**src/rtl/pad_pkg.sv**
```systemverilog
// Shared types and constants for the row sequencer and the column-padding engine.
package pad_pkg;

    typedef enum logic [2:0] {
        IDLE  = 3'd0,
        ARM   = 3'd1,
        ROW   = 3'd2,
        WAIT  = 3'd3,
        DRAIN = 3'd4,
        DONE  = 3'd5
    } state_e;

    localparam int unsigned TUSER_SOF = 0;
    localparam int unsigned TUSER_EOL = 1;
    localparam int unsigned TUSER_EOF = 2;

    // Narrowest row the padding engine can handle.
    localparam int unsigned PAD_MIN_W = 3;

endpackage

```
**src/rtl/axis_reg_slice.sv**
```systemverilog
// Single-entry forward register slice: registered valid/data, ready passes through.
module axis_reg_slice #(
    parameter int unsigned DATA_W = 8
) (
    input  logic              clk,
    input  logic              rst_n,
    input  logic              s_valid,
    output logic              s_ready_c,
    input  logic [DATA_W-1:0] s_data,
    output logic              m_valid,
    input  logic              m_ready,
    output logic [DATA_W-1:0] m_data
);

    logic              valid_q, valid_d;
    logic [DATA_W-1:0] data_q,  data_d;

    assign s_ready_c = ~valid_q | m_ready;
    assign m_valid   = valid_q;
    assign m_data    = data_q;

    always_comb begin
        valid_d = valid_q;
        data_d  = data_q;
        if (s_valid && s_ready_c) begin
            valid_d = 1'b1;
            data_d  = s_data;
        end else if (m_ready) begin
            valid_d = 1'b0;
        end
    end

    always_ff @(posedge clk or negedge rst_n) begin
        if (!rst_n) begin
            valid_q <= 1'b0;
            data_q  <= '0;
        end else begin
            valid_q <= valid_d;
            data_q  <= data_d;
        end
    end

endmodule

```
**src/rtl/pad_row_sequencer.sv**
```systemverilog
// Cuts an unframed pixel stream into rows for the padding engine, limits rows in
// flight, and counts returned rows to signal frame completion.
module pad_row_sequencer
    import pad_pkg::*;
#(
    parameter int unsigned TDATA_WIDTH  = 8,
    parameter int unsigned TUSER_WIDTH  = 5,
    parameter int unsigned TDEST_WIDTH  = 2,
    parameter int unsigned DIM_WIDTH    = 12,
    parameter int unsigned MAX_INFLIGHT = 1
) (
    input  logic                   clk,
    input  logic                   rst_n,
    input  logic                   cfg_start,
    input  logic [DIM_WIDTH-1:0]   cfg_width,
    input  logic [DIM_WIDTH-1:0]   cfg_height,
    input  logic                   s_axis_tvalid,
    output logic                   s_axis_tready,
    input  logic [TDATA_WIDTH-1:0] s_axis_tdata,
    input  logic [TDEST_WIDTH-1:0] s_axis_tdest,
    output logic                   m_axis_tvalid,
    input  logic                   m_axis_tready,
    output logic [TDATA_WIDTH-1:0] m_axis_tdata,
    output logic [TDEST_WIDTH-1:0] m_axis_tdest,
    output logic                   m_axis_tlast,
    output logic [TUSER_WIDTH-1:0] m_axis_tuser,
    input  logic                   ret_valid,
    input  logic                   ret_ready,
    input  logic                   ret_last,
    output logic                   busy,
    output logic                   frame_done,
    output logic                   cfg_err
);

    localparam int unsigned          PAY_W   = TDATA_WIDTH + TDEST_WIDTH + 1 + TUSER_WIDTH;
    localparam logic [DIM_WIDTH-1:0] ONE     = DIM_WIDTH'(1);
    localparam logic [DIM_WIDTH-1:0] MAX_OUT = DIM_WIDTH'(MAX_INFLIGHT);

    state_e               state_q, state_d;
    logic [DIM_WIDTH-1:0] w_q, w_d, h_q, h_d;
    logic [DIM_WIDTH-1:0] col_q, col_d, row_q, row_d;
    logic [DIM_WIDTH-1:0] outst_q, outst_d, returned_q, returned_d;
    logic                 busy_q, busy_d, frame_done_q, frame_done_d, cfg_err_q, cfg_err_d;

    logic                   in_row, slice_ready, s_fire, last_pix, issue, ret_ok;
    logic [TUSER_WIDTH-1:0] pix_user;
    logic [PAY_W-1:0]       m_pay;

    assign in_row        = (state_q == ROW);
    assign s_axis_tready = in_row & slice_ready;
    assign s_fire        = s_axis_tvalid & s_axis_tready;
    assign last_pix      = (col_q == w_q - ONE);
    assign issue         = s_fire & last_pix;
    // Returns with nothing outstanding are dropped so the count never underflows.
    assign ret_ok        = ret_valid & ret_ready & ret_last & (outst_q != '0)
                         & (state_q inside {ROW, WAIT, DRAIN});

    always_comb begin
        pix_user            = '0;
        pix_user[TUSER_SOF] = (row_q == '0) && (col_q == '0);
        pix_user[TUSER_EOL] = last_pix;
        pix_user[TUSER_EOF] = last_pix && (row_q == h_q - ONE);
    end

    axis_reg_slice #(.DATA_W(PAY_W)) u_slice (
        .clk       (clk),
        .rst_n     (rst_n),
        .s_valid   (s_axis_tvalid & in_row),
        .s_ready_c (slice_ready),
        .s_data    ({s_axis_tdata, s_axis_tdest, last_pix, pix_user}),
        .m_valid   (m_axis_tvalid),
        .m_ready   (m_axis_tready),
        .m_data    (m_pay)
    );

    assign {m_axis_tdata, m_axis_tdest, m_axis_tlast, m_axis_tuser} = m_pay;

    always_comb begin
        state_d    = state_q;
        w_d        = w_q;
        h_d        = h_q;
        col_d      = col_q;
        row_d      = row_q;
        outst_d    = outst_q;
        returned_d = returned_q;
        cfg_err_d  = 1'b0;

        // A simultaneous issue and return cancel out.
        case ({issue, ret_ok})
            2'b10:   outst_d = outst_q + ONE;
            2'b01:   outst_d = outst_q - ONE;
            default: outst_d = outst_q;
        endcase
        if (ret_ok) returned_d = returned_q + ONE;

        case (state_q)
            IDLE: begin
                if (cfg_start) begin
                    if (cfg_width < DIM_WIDTH'(PAD_MIN_W) || cfg_height == '0) begin
                        cfg_err_d = 1'b1;
                    end else begin
                        w_d     = cfg_width;
                        h_d     = cfg_height;
                        state_d = ARM;
                    end
                end
            end
            ARM: begin
                col_d      = '0;
                row_d      = '0;
                outst_d    = '0;
                returned_d = '0;
                state_d    = ROW;
            end
            ROW: begin
                if (s_fire) begin
                    if (last_pix) begin
                        col_d = '0;
                        row_d = row_q + ONE;
                        if (row_q == h_q - ONE)   state_d = DRAIN;
                        else if (outst_d == MAX_OUT) state_d = WAIT;
                    end else begin
                        col_d = col_q + ONE;
                    end
                end
            end
            WAIT:    if (outst_d < MAX_OUT) state_d = ROW;
            DRAIN:   if (returned_d == h_q) state_d = DONE;
            DONE:    state_d = IDLE;
            default: state_d = IDLE;
        endcase

        busy_d       = (state_d inside {ARM, ROW, WAIT, DRAIN});
        frame_done_d = (state_d == DONE);
    end

    always_ff @(posedge clk or negedge rst_n) begin
        if (!rst_n) begin
            state_q      <= IDLE;
            w_q          <= '0;
            h_q          <= '0;
            col_q        <= '0;
            row_q        <= '0;
            outst_q      <= '0;
            returned_q   <= '0;
            busy_q       <= 1'b0;
            frame_done_q <= 1'b0;
            cfg_err_q    <= 1'b0;
        end else begin
            state_q      <= state_d;
            w_q          <= w_d;
            h_q          <= h_d;
            col_q        <= col_d;
            row_q        <= row_d;
            outst_q      <= outst_d;
            returned_q   <= returned_d;
            busy_q       <= busy_d;
            frame_done_q <= frame_done_d;
            cfg_err_q    <= cfg_err_d;
        end
    end

    assign busy       = busy_q;
    assign frame_done = frame_done_q;
    assign cfg_err    = cfg_err_q;

endmodule

```
**config.mk**
```make
export PLATFORM = asap7
export DESIGN_NAME = pad_row_sequencer
export DESIGN_NICKNAME = d
export VERILOG_FILES = /design/src/rtl/pad_pkg.sv /design/src/rtl/axis_reg_slice.sv /design/src/rtl/pad_row_sequencer.sv
export SDC_FILE = /design/constraint.sdc
export NUM_CORES = 1
export LEC_CHECK = 0
export BUFFER_PORTS_ARGS = -buffer_cell BUFx4_ASAP7_75t_R
export CAP_MARGIN = 20
export CORE_MARGIN = 1.2
export CORE_UTILIZATION = 25
export CORNER = BC
export DETAILED_ROUTE_END_ITERATION = 8
export PLACE_DENSITY_LB_ADDON = 0.12
export SLEW_MARGIN = 15
export SYNTH_ARGS = -nofsm -noshare
export SYNTH_HDL_FRONTEND = slang
export SYNTH_SLANG_ARGS = --single-unit
```
**constraint.sdc**
```tcl
# times in ps, capacitances in fF
create_clock -name clk -period 565 [get_ports clk]
set_clock_uncertainty 15 [all_clocks]
set_input_delay 56.5 -clock clk [delete_from_list [all_inputs] [get_ports clk]]
set_output_delay 56.5 -clock clk [all_outputs]
set_load 0.5 [all_outputs]
```
==> results of run 1 <==
==> placed cells by master (no fill, tap or decap), drive strengths merged, types with 11 or more instances in the layout <==
| cell type | synthesis | routed |
|---|---|---|
| NOR2 | 54 | 54 |
| INV | 72 | 75 |
| AND2 | 23 | 23 |
| XNOR2 | 31 | 31 |
| OR4 | 11 | 11 |
| NAND2 | 19 | 19 |
| OA21 | 19 | 19 |
| DFFASRHQN | 92 | 92 |
| OR2 | 11 | 11 |
| AO21 | 74 | 74 |
| OR3 | 25 | 25 |
| XOR2 | 21 | 21 |
| BUF | 37 | 77 |
| AND4 | 25 | 25 |
| AND3 | 52 | 52 |
| TIEHI | 1 | 92 |
| AND5 | 14 | 14 |
| OAI21 | 16 | 16 |
==> cell type report <==
class | instances | area share [%]
flip-flops and latches | 92 | 34.1
clock inverters | 3 | 0.299
well taps | 138 | 3.93
clock buffers | 13 | 1.70
inverters | 72 | 3.08
repair buffers | 64 | 6.31
multi-input cells | 444 | 46.6
tie cells | 94 | 4.02
==> through the flow <==
stage | power, mW | instances | util, % | setup WS [ps] | hold WS, ps
after CTS | 1.08 | 920 | 29.2 | 97.3 | 2.38
after global placement | 0.908 | 903 | 28.6 | 103 | 28.5
after floorplan | 0.825 | 739 | - | 120 | 24.6
after global routing | 1.12 | 920 | 29.2 | 82.5 | 0.471
after detailed placement | 0.906 | 903 | 28.6 | 101 | 28.5
final | 1.07 | 920 | 29.2 | 94.4 | 5.92
==> cell families after synthesis <==
logic type               share of synthesized area (%)
AO/OA/AOI/OAI                                     16.7
flip-flops                                        39.3
AND/OR/NAND/NOR                                   27.3
other                                           0.0986
adder cells (fa/ha/maj)                          0.230
buffers and inverters                             6.92
XOR/XNOR                                          9.44
==> state kept, by name (all words and copies together), names as in the netlist <==
signal           cells
u_slice.m_data      13
col_q               12
h_q                 12
outst_q             12
returned_q          12
row_q               12
w_q                 12
state_q              3
busy                 1
cfg_err              1
frame_done           1
u_slice.m_valid      1
==> per-layer routing <==
metal | wire length, um | part of all wire (%) | vias to the layer above
M1 | - | - | 2384
M2 | 949 | 46 | 3631
M3 | 950 | 46 | 202
M4 | 84 | 4.1 | 61
M5 | 63 | 3.1 | 0
M6 | 0 | 0 | 0
M7 | 0 | 0 | -
==> how the worst max path moves through the flow <==
stage / from / slack (ps) / endpoint / cells after the start
2_1_floorplan: w_q[6] / 120 / state_q[0] / 15
3_3_place_gp: w_q[6] / 103 / state_q[0] / 14
3_5_place_dp: w_q[1] / 101 / state_q[0] / 14
4_1_cts: w_q[1] / 97 / state_q[0] / 14
5_1_grt: w_q[1] / 83 / state_q[0] / 14
6_report: w_q[1] / 94 / state_q[0] / 14
==> power by group through the flow <==
stage / Combinational (mW) / Sequential, mW / Clock [mW]
2_1_floorplan: 0.454 / 0.371 / 0
3_3_place_gp: 0.496 / 0.413 / 0
3_5_place_dp: 0.494 / 0.412 / 0
4_1_cts: 0.495 / 0.406 / 0.182
5_1_grt: 0.518 / 0.414 / 0.190
6_report: 0.493 / 0.405 / 0.176
==> timing repair <==
action | CTS | global route
hold buffers | 1 | 0
hold endpoints to repair | 1 | 0
setup buffers | 0 | 0
==> results.txt, run 1 <==
----------------------------------------------------
[Outcome]
  Outcome ... finished clean

[Min path]
  Hold Crit Class ... primary input to flop
  Hold Path Stages ... 2
  Sink of the worst hold path ... w_q[11]
  Startpoint of the worst hold path ... cfg_width[11]

[GRT]
  Global routing M3 resource utilization ... 10.3%
  M4 demand-to-capacity share in global routing ... 1.28%
  Pin count of the biggest net entering global routing ... 93
  Gr ovfl total ... 0
  GRT M2 Usage ... 13.9%
  Global-route wire length before repair ... 3.16 mm
  GRT Max-Usage Layer ... M2
  Total global routing track utilization ... 5.56%
  Number of global-route vias before repair ... 5666

[Setup path]
  Buffers & Inverters on Critical Path ... 0
  Cell with the largest stage delay on the worst path ... DFFASRHQNx1_ASAP7_75t_R
  CP endpoint kind ... flop
  CP Cell Sequence ... AND4x1 -> AND5x1 -> AOI21x1 -> AO22x1 -> OA31x2 -> FAx1 -> AND3x1 -> AND4x1 -> AO32x1 -> XNOR2x2 -> OA21x2 -> AND5x1 -> AO32x1 -> AO21x2
  Endpoint of the worst register-to-register path ... state_q[0]
  Crit path launch type ... flop
  Cells on worst reg2reg path ... 14
  Required time reported for the critical path endpoint ... 590 ps
  Crit Path Class ... flop to flop
  Register-to-register path setup slack ... 94 ps
  Highest fanout seen on the critical path ... 12
  WP data arrival ... 496 ps
  Worst path max stage delay ... 61 ps
  Reg-to-reg startpoint ... w_q[1]
  Family of cells with the greatest summed delay on the critical path ... simple AND/OR/NAND/NOR gates

[Timing]
  Time the worst path needs with I/O delays and setup ... 471 ps
  Max_slew headroom ... 23.3%
  Final setup viols ... 0
  RSZ-0062 raised after global routing ... no
  Total negative slack for setup checks ... 0 ps
  Final count of hold timing violations ... 0
  Number of pins with negative max-slew slack in the final report ... 0
  Worst Tran Pin Value ... 245 ps
  Fmax ... 2130 MHz
  Period utilisation layout ... 83.3%

[Finish]
  Sequential cell area ... 34.9 um^2
  Layout Area Growth over Synthesis ... 15.3%
  Antenna cells ... 0
  Ratio of cells with drive above 1 in the final layout ... 25.2%
  Count of fill cells added during filler insertion ... 1651
  Footprint of the multi-input gates ... 47.7 um^2
  Total non-filler cell area in the finished layout ... 102 um^2
  Final Net Count ... 820

[Route]
  Sum of routed wire length over all layers ... 2.05 mm
  Detailed-router iteration count before antenna repair ... 4
  Routed vias ... 6278
  Starting DRT DRC Count ... 122
  Via/cell ratio ... 6.82
  Number of antenna-violating nets in the routed design ... 0
  Wire length per cell ... 2.23 um
  DRC violation count after routing ... 0

[Pwr]
  Net switching share of the total power ... 39.3%
  Static leakage ... 52.0 nW
  Peak supply drop ... 2.22 mV
  Logic gate share of total power ... 45.9%
  Sequential power share ... 37.7%
  Internal power contribution ... 651 uW
  Power per standard cell area ... 10500 mW/mm^2
  Proportion of power drawn by the clock network ... 16.4%
  P_sw ... 422 uW

[Clock tree]
  Cell chosen for the clock root ... BUFx4_ASAP7_75t_R
  Number of clock sinks ... 92
  CTS H-tree lvls ... 3
  Bufs on Longest Clock Path ... 2
  CTS tree ... built
  Post-CTS resize count ... 0
  Latest clock arrival within the worst-skew pair ... 52 ps
  Clock slew at the register clock pins of the worst setup and hold paths ... 23 ps
  CTS Buf Count ... 9

[Synthesis]
  Mean area per synthesized cell ... 0.137 um^2
  Number of instances in the synthesized netlist ... 647
  Synth Cell Area ... 88.8 um^2
  Cell type contributing the most total cell area after synthesis ... DFFASRHQNx1_ASAP7_75t_R
  Most numerous cell in the Yosys netlist ... DFFASRHQNx1_ASAP7_75t_R
  Async set or reset register ratio after synthesis ... 100%
  Predominant post-synthesis flop cell ... DFFASRHQNx1_ASAP7_75t_R
  Synth warnings ... 1
  Count of unique library cells instantiated by Yosys ... 42
  Leading post-synthesis cells by instance count ... 92 x DFFASRHQNx1_ASAP7_75t_R, 73 x AO21x1_ASAP7_75t_R, 72 x INVx1_ASAP7_75t_R
  Number of register bits inferred by synthesis ... 92
  Sequential fraction of the synthesis area ... 39.3%
  Cell types occupying the most area after synthesis ... DFFASRHQNx1_ASAP7_75t_R 39%, AO21x1_ASAP7_75t_R 7.2%, XNOR2x2_ASAP7_75t_R 5.6%, NOR2x1_ASAP7_75t_R 5.3%, AND3x1_ASAP7_75t_R 5.0%
  Area share of the largest cell type after synthesis ... 39.3%

[Die]
  Starting density of the core ... 25.4%
  Area of the placeable core ... 350 um^2
  Die Ht ... 21.2 um
  Floorplan die area ... 451 um^2
  Count of standard-cell rows ... 69
  Die W ... 21.2 um
  Count of boundary I/O pins ... 63

[Placement]
  Count of input and output buffers ... 60
  Post-DP Area ... 100 um^2
  Routability Congestion ... 0.535
  Half-perimeter wire length after detailed placement ... 1.50 mm

[Flow run]
  Number of violations of the max-capacitance limit ... 0

----------------------------------------------------
Note: power is estimated with default switching activity, not from simulation.
==> inputs of run 2 (changes only) <==
Clock period 565 ps to 450 ps, I/O delays scaled along.
==> run 2 against run 1 <==
Effect of this change:
- hold slack got worse by 7.7 ps
- non-clock buffer count rose by 48
- global-route usage rose by 0.12 points
- the flow now finishes with violations (hold timing)
==> results.txt, run 2 (synthesis gave the netlist of run 1 again) <==
----------------------------------------------------
[Outcome]
  Outcome ... finished with violations
  Violated checks ... hold timing

[Finish]
  Antenna cells ... 0
  Layout Area Growth over Synthesis ... 19.0%
  Final Net Count ... 868
  Post-route non-filler standard cell count ... 968
  Max reg flops ... 13
  Ratio of cells with drive above 1 in the final layout ... 29.5%
  Util after Layout ... 30.2%
  Top library cells by usage in the layout, fill and taps aside ... 92 x DFFASRHQNx1_ASAP7_75t_R, 92 x TIEHIx1_ASAP7_75t_R, 73 x AO21x1_ASAP7_75t_R
  Count of fill cells added during filler insertion ... 1698

[Setup path]
  WP data arrival ... 459 ps
  Highest fanout seen on the critical path ... 9
  Cell with the largest stage delay on the worst path ... DFFASRHQNx1_ASAP7_75t_R
  CP endpoint kind ... flop
  Required time reported for the critical path endpoint ... 474 ps
  Crit Path Class ... flop to flop
  CP Cell Sequence ... AND4x1 -> AND3x2 -> OR3x1 -> AO31x2 -> OA31x2 -> FAx1 -> BUFx3 -> INVx1 -> AND5x1 -> AO32x1 -> XOR2x2 -> AND3x1 -> AND5x1 -> AO32x1 -> AO21x2
  Crit path launch type ... flop
  Worst path max stage delay ... 56 ps

[Clock tree]
  Post-CTS resize count ... 0
  CTS hold repair buffers ... 27
  Number of clock sinks ... 92
  Cell chosen for the clock root ... BUFx4_ASAP7_75t_R
  Clock slew at the register clock pins of the worst setup and hold paths ... 23 ps
  CTS H-tree lvls ... 3
  Bufs on Longest Clock Path ... 2
  CTS Buf Count ... 9
  CTS tree ... built
  Latest clock arrival within the worst-skew pair ... 54 ps
  Post CTS Setup Buffer Count ... 0

[Route]
  Number of antenna-violating nets in the routed design ... 0
  Routed vias ... 6397
  DRC violation count after routing ... 0
  M3 routed WL ... 978 um
  Routed M2 length ... 993 um
  Sum of routed wire length over all layers ... 2.10 mm
  Wire length per cell ... 2.17 um
  Sum of M4 wire segment lengths after detailed routing ... 67 um
  Detailed-router iteration count before antenna repair ... 3
  Via/cell ratio ... 6.61
  Starting DRT DRC Count ... 191

[Die]
  Starting density of the core ... 25.4%
  Floorplan die area ... 451 um^2
  Count of boundary I/O pins ... 63
  Count of standard-cell rows ... 69
  Area of the placeable core ... 350 um^2
  Die W ... 21.2 um
  Die Ht ... 21.2 um

[Pwr]
  Static leakage ... 54.2 nW
  Peak supply drop ... 1.99 mV
  Power per standard cell area ... 12800 mW/mm^2

[Placement]
  Half-perimeter wire length after detailed placement ... 1.53 mm
  Count of input and output buffers ... 60
  Count of placed standard cells including taps ... 917
  Routability Congestion ... 0.528

[Timing]
  Number of pins with negative max-slew slack in the final report ... 0
  Total negative slack for setup checks ... 0 ps
  Worst Tran Pin Value ... 200 ps
  Time the worst path needs with I/O delays and setup ... 435 ps
  Max_slew headroom ... 37.6%
  Hold WS ... -1.78 ps
  Final count of hold timing violations ... 1
  RSZ-0062 raised after global routing ... no
  Period utilisation layout ... 96.7%
  Final setup viols ... 0
  Fmax ... 2300 MHz

[GRT]
  Gr ovfl total ... 0
  Total global routing track utilization ... 5.68%
  Number of global-route vias before repair ... 5838
  Pin count of the biggest net entering global routing ... 93
  Global-route wire length before repair ... 3.22 mm

[Min path]
  Hold Crit Class ... primary input to async pin

[Flow run]
  Number of violations of the max-capacitance limit ... 0

----------------------------------------------------
==> run 2: cell count changes in the layout (fill, tap and decap cells not counted), sizes merged <==
cell / delta
BUF: +48
==> run 2: report_power, final <==
part	total (mW)	leakage, nW	internal [mW]	switching (mW)
Sequential	0.485	10.1	0.371	0.114
Combinational	0.676	42.9	0.367	0.308
Clock	0.190	1.26	0.0773	0.113
==> run 2: area by class of cell <==
type | instances | area (um^2) | area share, %
clock buffers | 13 | 1.41 | 1.34
clock inverters | 3 | 0.248 | 0.235
inverters | 72 | 3.15 | 2.98
multi-input cells | 444 | 47.7 | 45.1
flip-flops and latches | 92 | 34.9 | 33.0
well taps | 138 | 4.02 | 3.81
tie cells | 94 | 4.11 | 3.89
repair buffers | 112 | 10.2 | 9.62
==> run 2: layer usage <==
layer,global-route usage (%),share of wire [%]
M3,10.6,46
M6,0,0
M4,1.22,3.2
M5,1.83,3.0
M7,0,0
M2,14.1,47
==> run 2: path summary, 6_finish.rpt <==
path	cells after the start	slack (ps)	end	from
worst max-delay path	15	15	state_q[0]	w_q[2]
max in group asynchronous	1	364	col_q[5]	rst_n
worst min-delay path	1	-2	frame_done	rst_n
worst max register to register	15	15	state_q[0]	w_q[2]
min in group clk	3	4	w_q[11]	cfg_width[11]
worst min register to register	1	29	u_slice.m_valid	u_slice.m_valid
==> run 2: stage by stage <==
step | power, mW | cell area, um^2 | worst slack, ps | hold WS [ps]
detailed placement | 1.17 | 101 | 19.5 | 28.5
CTS | 1.36 | 105 | 16.3 | 0.202
finish | 1.35 | 106 | 15.0 | -1.78
floorplan | 1.04 | 92.8 | 4.77 | 13.1
global placement | 1.17 | 101 | 26.2 | 28.6
global route | 1.41 | 106 | 2.40 | 0.0792
==> run 2: critical path: cells and delay by family, from the launching register on <==
family                     cells  cell delay (ps)
DFF                            1               56
xor gates and xnor gates       1               27
and+or+nand+nor                6              177
buffers and inverters          2               32
adders and majority gates      1               17
AOI/OAI and AO/OA              5               95
==> inputs of run 3 (changes only) <==
Clock period 450 ps to 500 ps, I/O delays scaled along.
==> run 3 against run 2 <==
Effect of this change:
- the flow now finishes without violations
- via count down 1.3%
- critical endpoint unchanged
- critical path depth stayed put
- first-iteration DRC count decreased by 35%
- cell area shrank 1.6%
- register-to-register slack gained 31 ps
==> results.txt, run 3 (synthesis gave the netlist of run 1 again) <==
----------------------------------------------------
[Outcome]
  Outcome ... finished clean

[Route]
  Routed M2 length ... 939 um
  Via/cell ratio ... 6.67
  Wire length per cell ... 2.18 um
  Sum of routed wire length over all layers ... 2.07 mm
  Sum of M4 wire segment lengths after detailed routing ... 86 um
  Routed vias ... 6315
  Starting DRT DRC Count ... 124
  Detailed-router iteration count before antenna repair ... 4
  DRC violation count after routing ... 0
  Number of antenna-violating nets in the routed design ... 0
  M3 routed WL ... 980 um

[Timing]
  RSZ-0062 raised after global routing ... no
  Max_slew headroom ... 30.7%
  Period utilisation layout ... 90.8%
  Final count of hold timing violations ... 0
  Time the worst path needs with I/O delays and setup ... 454 ps
  Fmax ... 2200 MHz
  Final setup viols ... 0
  Total negative slack for setup checks ... 0 ps
  Number of pins with negative max-slew slack in the final report ... 0
  Worst Tran Pin Value ... 222 ps

[Setup path]
  Highest fanout seen on the critical path ... 12
  Required time reported for the critical path endpoint ... 522 ps
  Crit Path Class ... flop to flop
  Worst path max stage delay ... 59 ps
  WP data arrival ... 476 ps
  Crit path launch type ... flop
  CP Cell Sequence ... AND4x1 -> AND4x1 -> XNOR2x2 -> OR4x1 -> OA31x2 -> FAx1 -> BUFx3 -> AND3x1 -> AND4x1 -> AO32x1 -> XNOR2x2 -> OA21x2 -> AND5x1 -> AO32x1 -> AO21x2
  Most repeated library cell on the critical path ... AND4x1_ASAP7_75t_R
  CP endpoint kind ... flop
  Cell with the largest stage delay on the worst path ... DFFASRHQNx1_ASAP7_75t_R

[Pwr]
  Static leakage ... 52.8 nW
  Internal power contribution ... 714 uW
  Logic gate share of total power ... 47.9%
  P_sw ... 475 uW
  Net switching share of the total power ... 39.9%
  Peak supply drop ... 2.06 mV
  Sequential power share ... 38.2%
  Proportion of power drawn by the clock network ... 13.8%
  Power per standard cell area ... 11400 mW/mm^2

[GRT]
  Global-route wire length before repair ... 3.17 mm
  Total global routing track utilization ... 5.55%
  Number of global-route vias before repair ... 5712
  Gr ovfl total ... 0
  Pin count of the biggest net entering global routing ... 93

[Die]
  Starting density of the core ... 25.4%
  Area of the placeable core ... 350 um^2
  Count of standard-cell rows ... 69
  Die Ht ... 21.2 um
  Count of boundary I/O pins ... 63
  Floorplan die area ... 451 um^2
  Die W ... 21.2 um

[Finish]
  Max reg flops ... 13
  Total non-filler cell area in the finished layout ... 104 um^2
  Final Net Count ... 847
  Antenna cells ... 0
  Top library cells by usage in the layout, fill and taps aside ... 92 x DFFASRHQNx1_ASAP7_75t_R, 92 x TIEHIx1_ASAP7_75t_R, 73 x AO21x1_ASAP7_75t_R
  Util after Layout ... 29.7%
  Ratio of cells with drive above 1 in the final layout ... 27.7%
  Layout Area Growth over Synthesis ... 17.1%

[Clock tree]
  CTS H-tree lvls ... 3
  Post CTS Setup Buffer Count ... 0
  CTS tree ... built
  Bufs on Longest Clock Path ... 2
  Cell chosen for the clock root ... BUFx4_ASAP7_75t_R
  Clock slew at the register clock pins of the worst setup and hold paths ... 21 ps
  CTS Buf Count ... 9
  Latest clock arrival within the worst-skew pair ... 52 ps
  Number of clock sinks ... 92

[Flow run]
  Number of violations of the max-capacitance limit ... 0

[Placement]
  Post-DP Area ... 100 um^2
  Count of input and output buffers ... 60
  Routability Congestion ... 0.531
  Half-perimeter wire length after detailed placement ... 1.49 mm

[Min path]
  Hold Crit Class ... primary input to flop

----------------------------------------------------
[run 3: cell count changes in the layout (fill, tap and decap cells not counted)]
| cell | change |
|---|---|
| BUFx3_ASAP7_75t_R | -13 |
| BUFx2_ASAP7_75t_R | -8 |
| BUFx6f_ASAP7_75t_R | +1 |
| BUFx8_ASAP7_75t_R | -1 |
| INVx4_ASAP7_75t_R | -1 |
| INVx5_ASAP7_75t_R | +1 |
[run 3: layout make-up]
| type | instances | area, um^2 |
|---|---|---|
| tie | 94 | 4.11 |
| timing repair buffer | 91 | 8.51 |
| fill | 1675 | 246 |
| tap | 138 | 4.02 |
| clock buffer | 13 | 1.31 |
| multi-input combinational | 444 | 47.7 |
| inverter | 72 | 3.15 |
| clock inverter | 3 | 0.262 |
| sequential | 92 | 34.9 |
[run 3: power by group through the flow]
stage	Sequential, mW	Clock [mW]	Combinational (mW)
after floorplan	0.419	0	0.514
after global placement	0.463	0	0.570
after detailed placement	0.462	0	0.568
after CTS	0.456	0.170	0.573
after global routing	0.464	0.178	0.599
final	0.455	0.164	0.570
[run 3: timing repair]
item,in CTS,in global routing
endpoints found under the hold margin,25,1
resized for setup,0,0
hold buffers,25,1
[run 3: stage by stage]
stage / hold WS [ps] / instances / power, mW / setup WS (ps)
floorplan: 18.1 / 739 / 0.933 / 54.8
finish: 4.98 / 947 / 1.19 / 46.2
detailed placement: 28.1 / 905 / 1.03 / 50.2
global route: 1.05 / 947 / 1.24 / 32.7
CTS: 0.400 / 946 / 1.20 / 46.0
global placement: 28.7 / 905 / 1.03 / 50.9
[run 3: worst max-delay path, delay by kind of cell (launching register included)]
family	cells	cell delay (ps)
AO/OA/AOI/OAI	5	99
XOR/XNOR	2	51
adder cells (fa/ha/maj)	1	22
buffers and inverters	1	22
flip-flops	1	59
AND/OR/NAND/NOR	6	168
[run 3: final timing paths]
kind                                 start              end  slack, ps  cells past startpoint
hold reg to reg            u_slice.m_valid  u_slice.m_valid         28                      1
hold / removal               m_axis_tready  u_slice.m_valid          5                      3
setup / recovery                    w_q[4]       state_q[0]         46                     15
min in group asynchronous            rst_n       frame_done          6                      1
max in group asynchronous            rst_n         col_q[8]        403                      1
setup reg to reg                    w_q[4]       state_q[0]         46                     15
[run 3: routing by layer]
layer  global-route usage, %  share of wire (%)  vias to the layer above
M6                         0                  0                        0
M3                      10.6                 47                      197
M7                         0                  0                        -
M5                      1.48                2.9                        0
M1                         -                  -                     2438
M4                      1.34                4.2                       57
M2                      13.7                 45                     3623
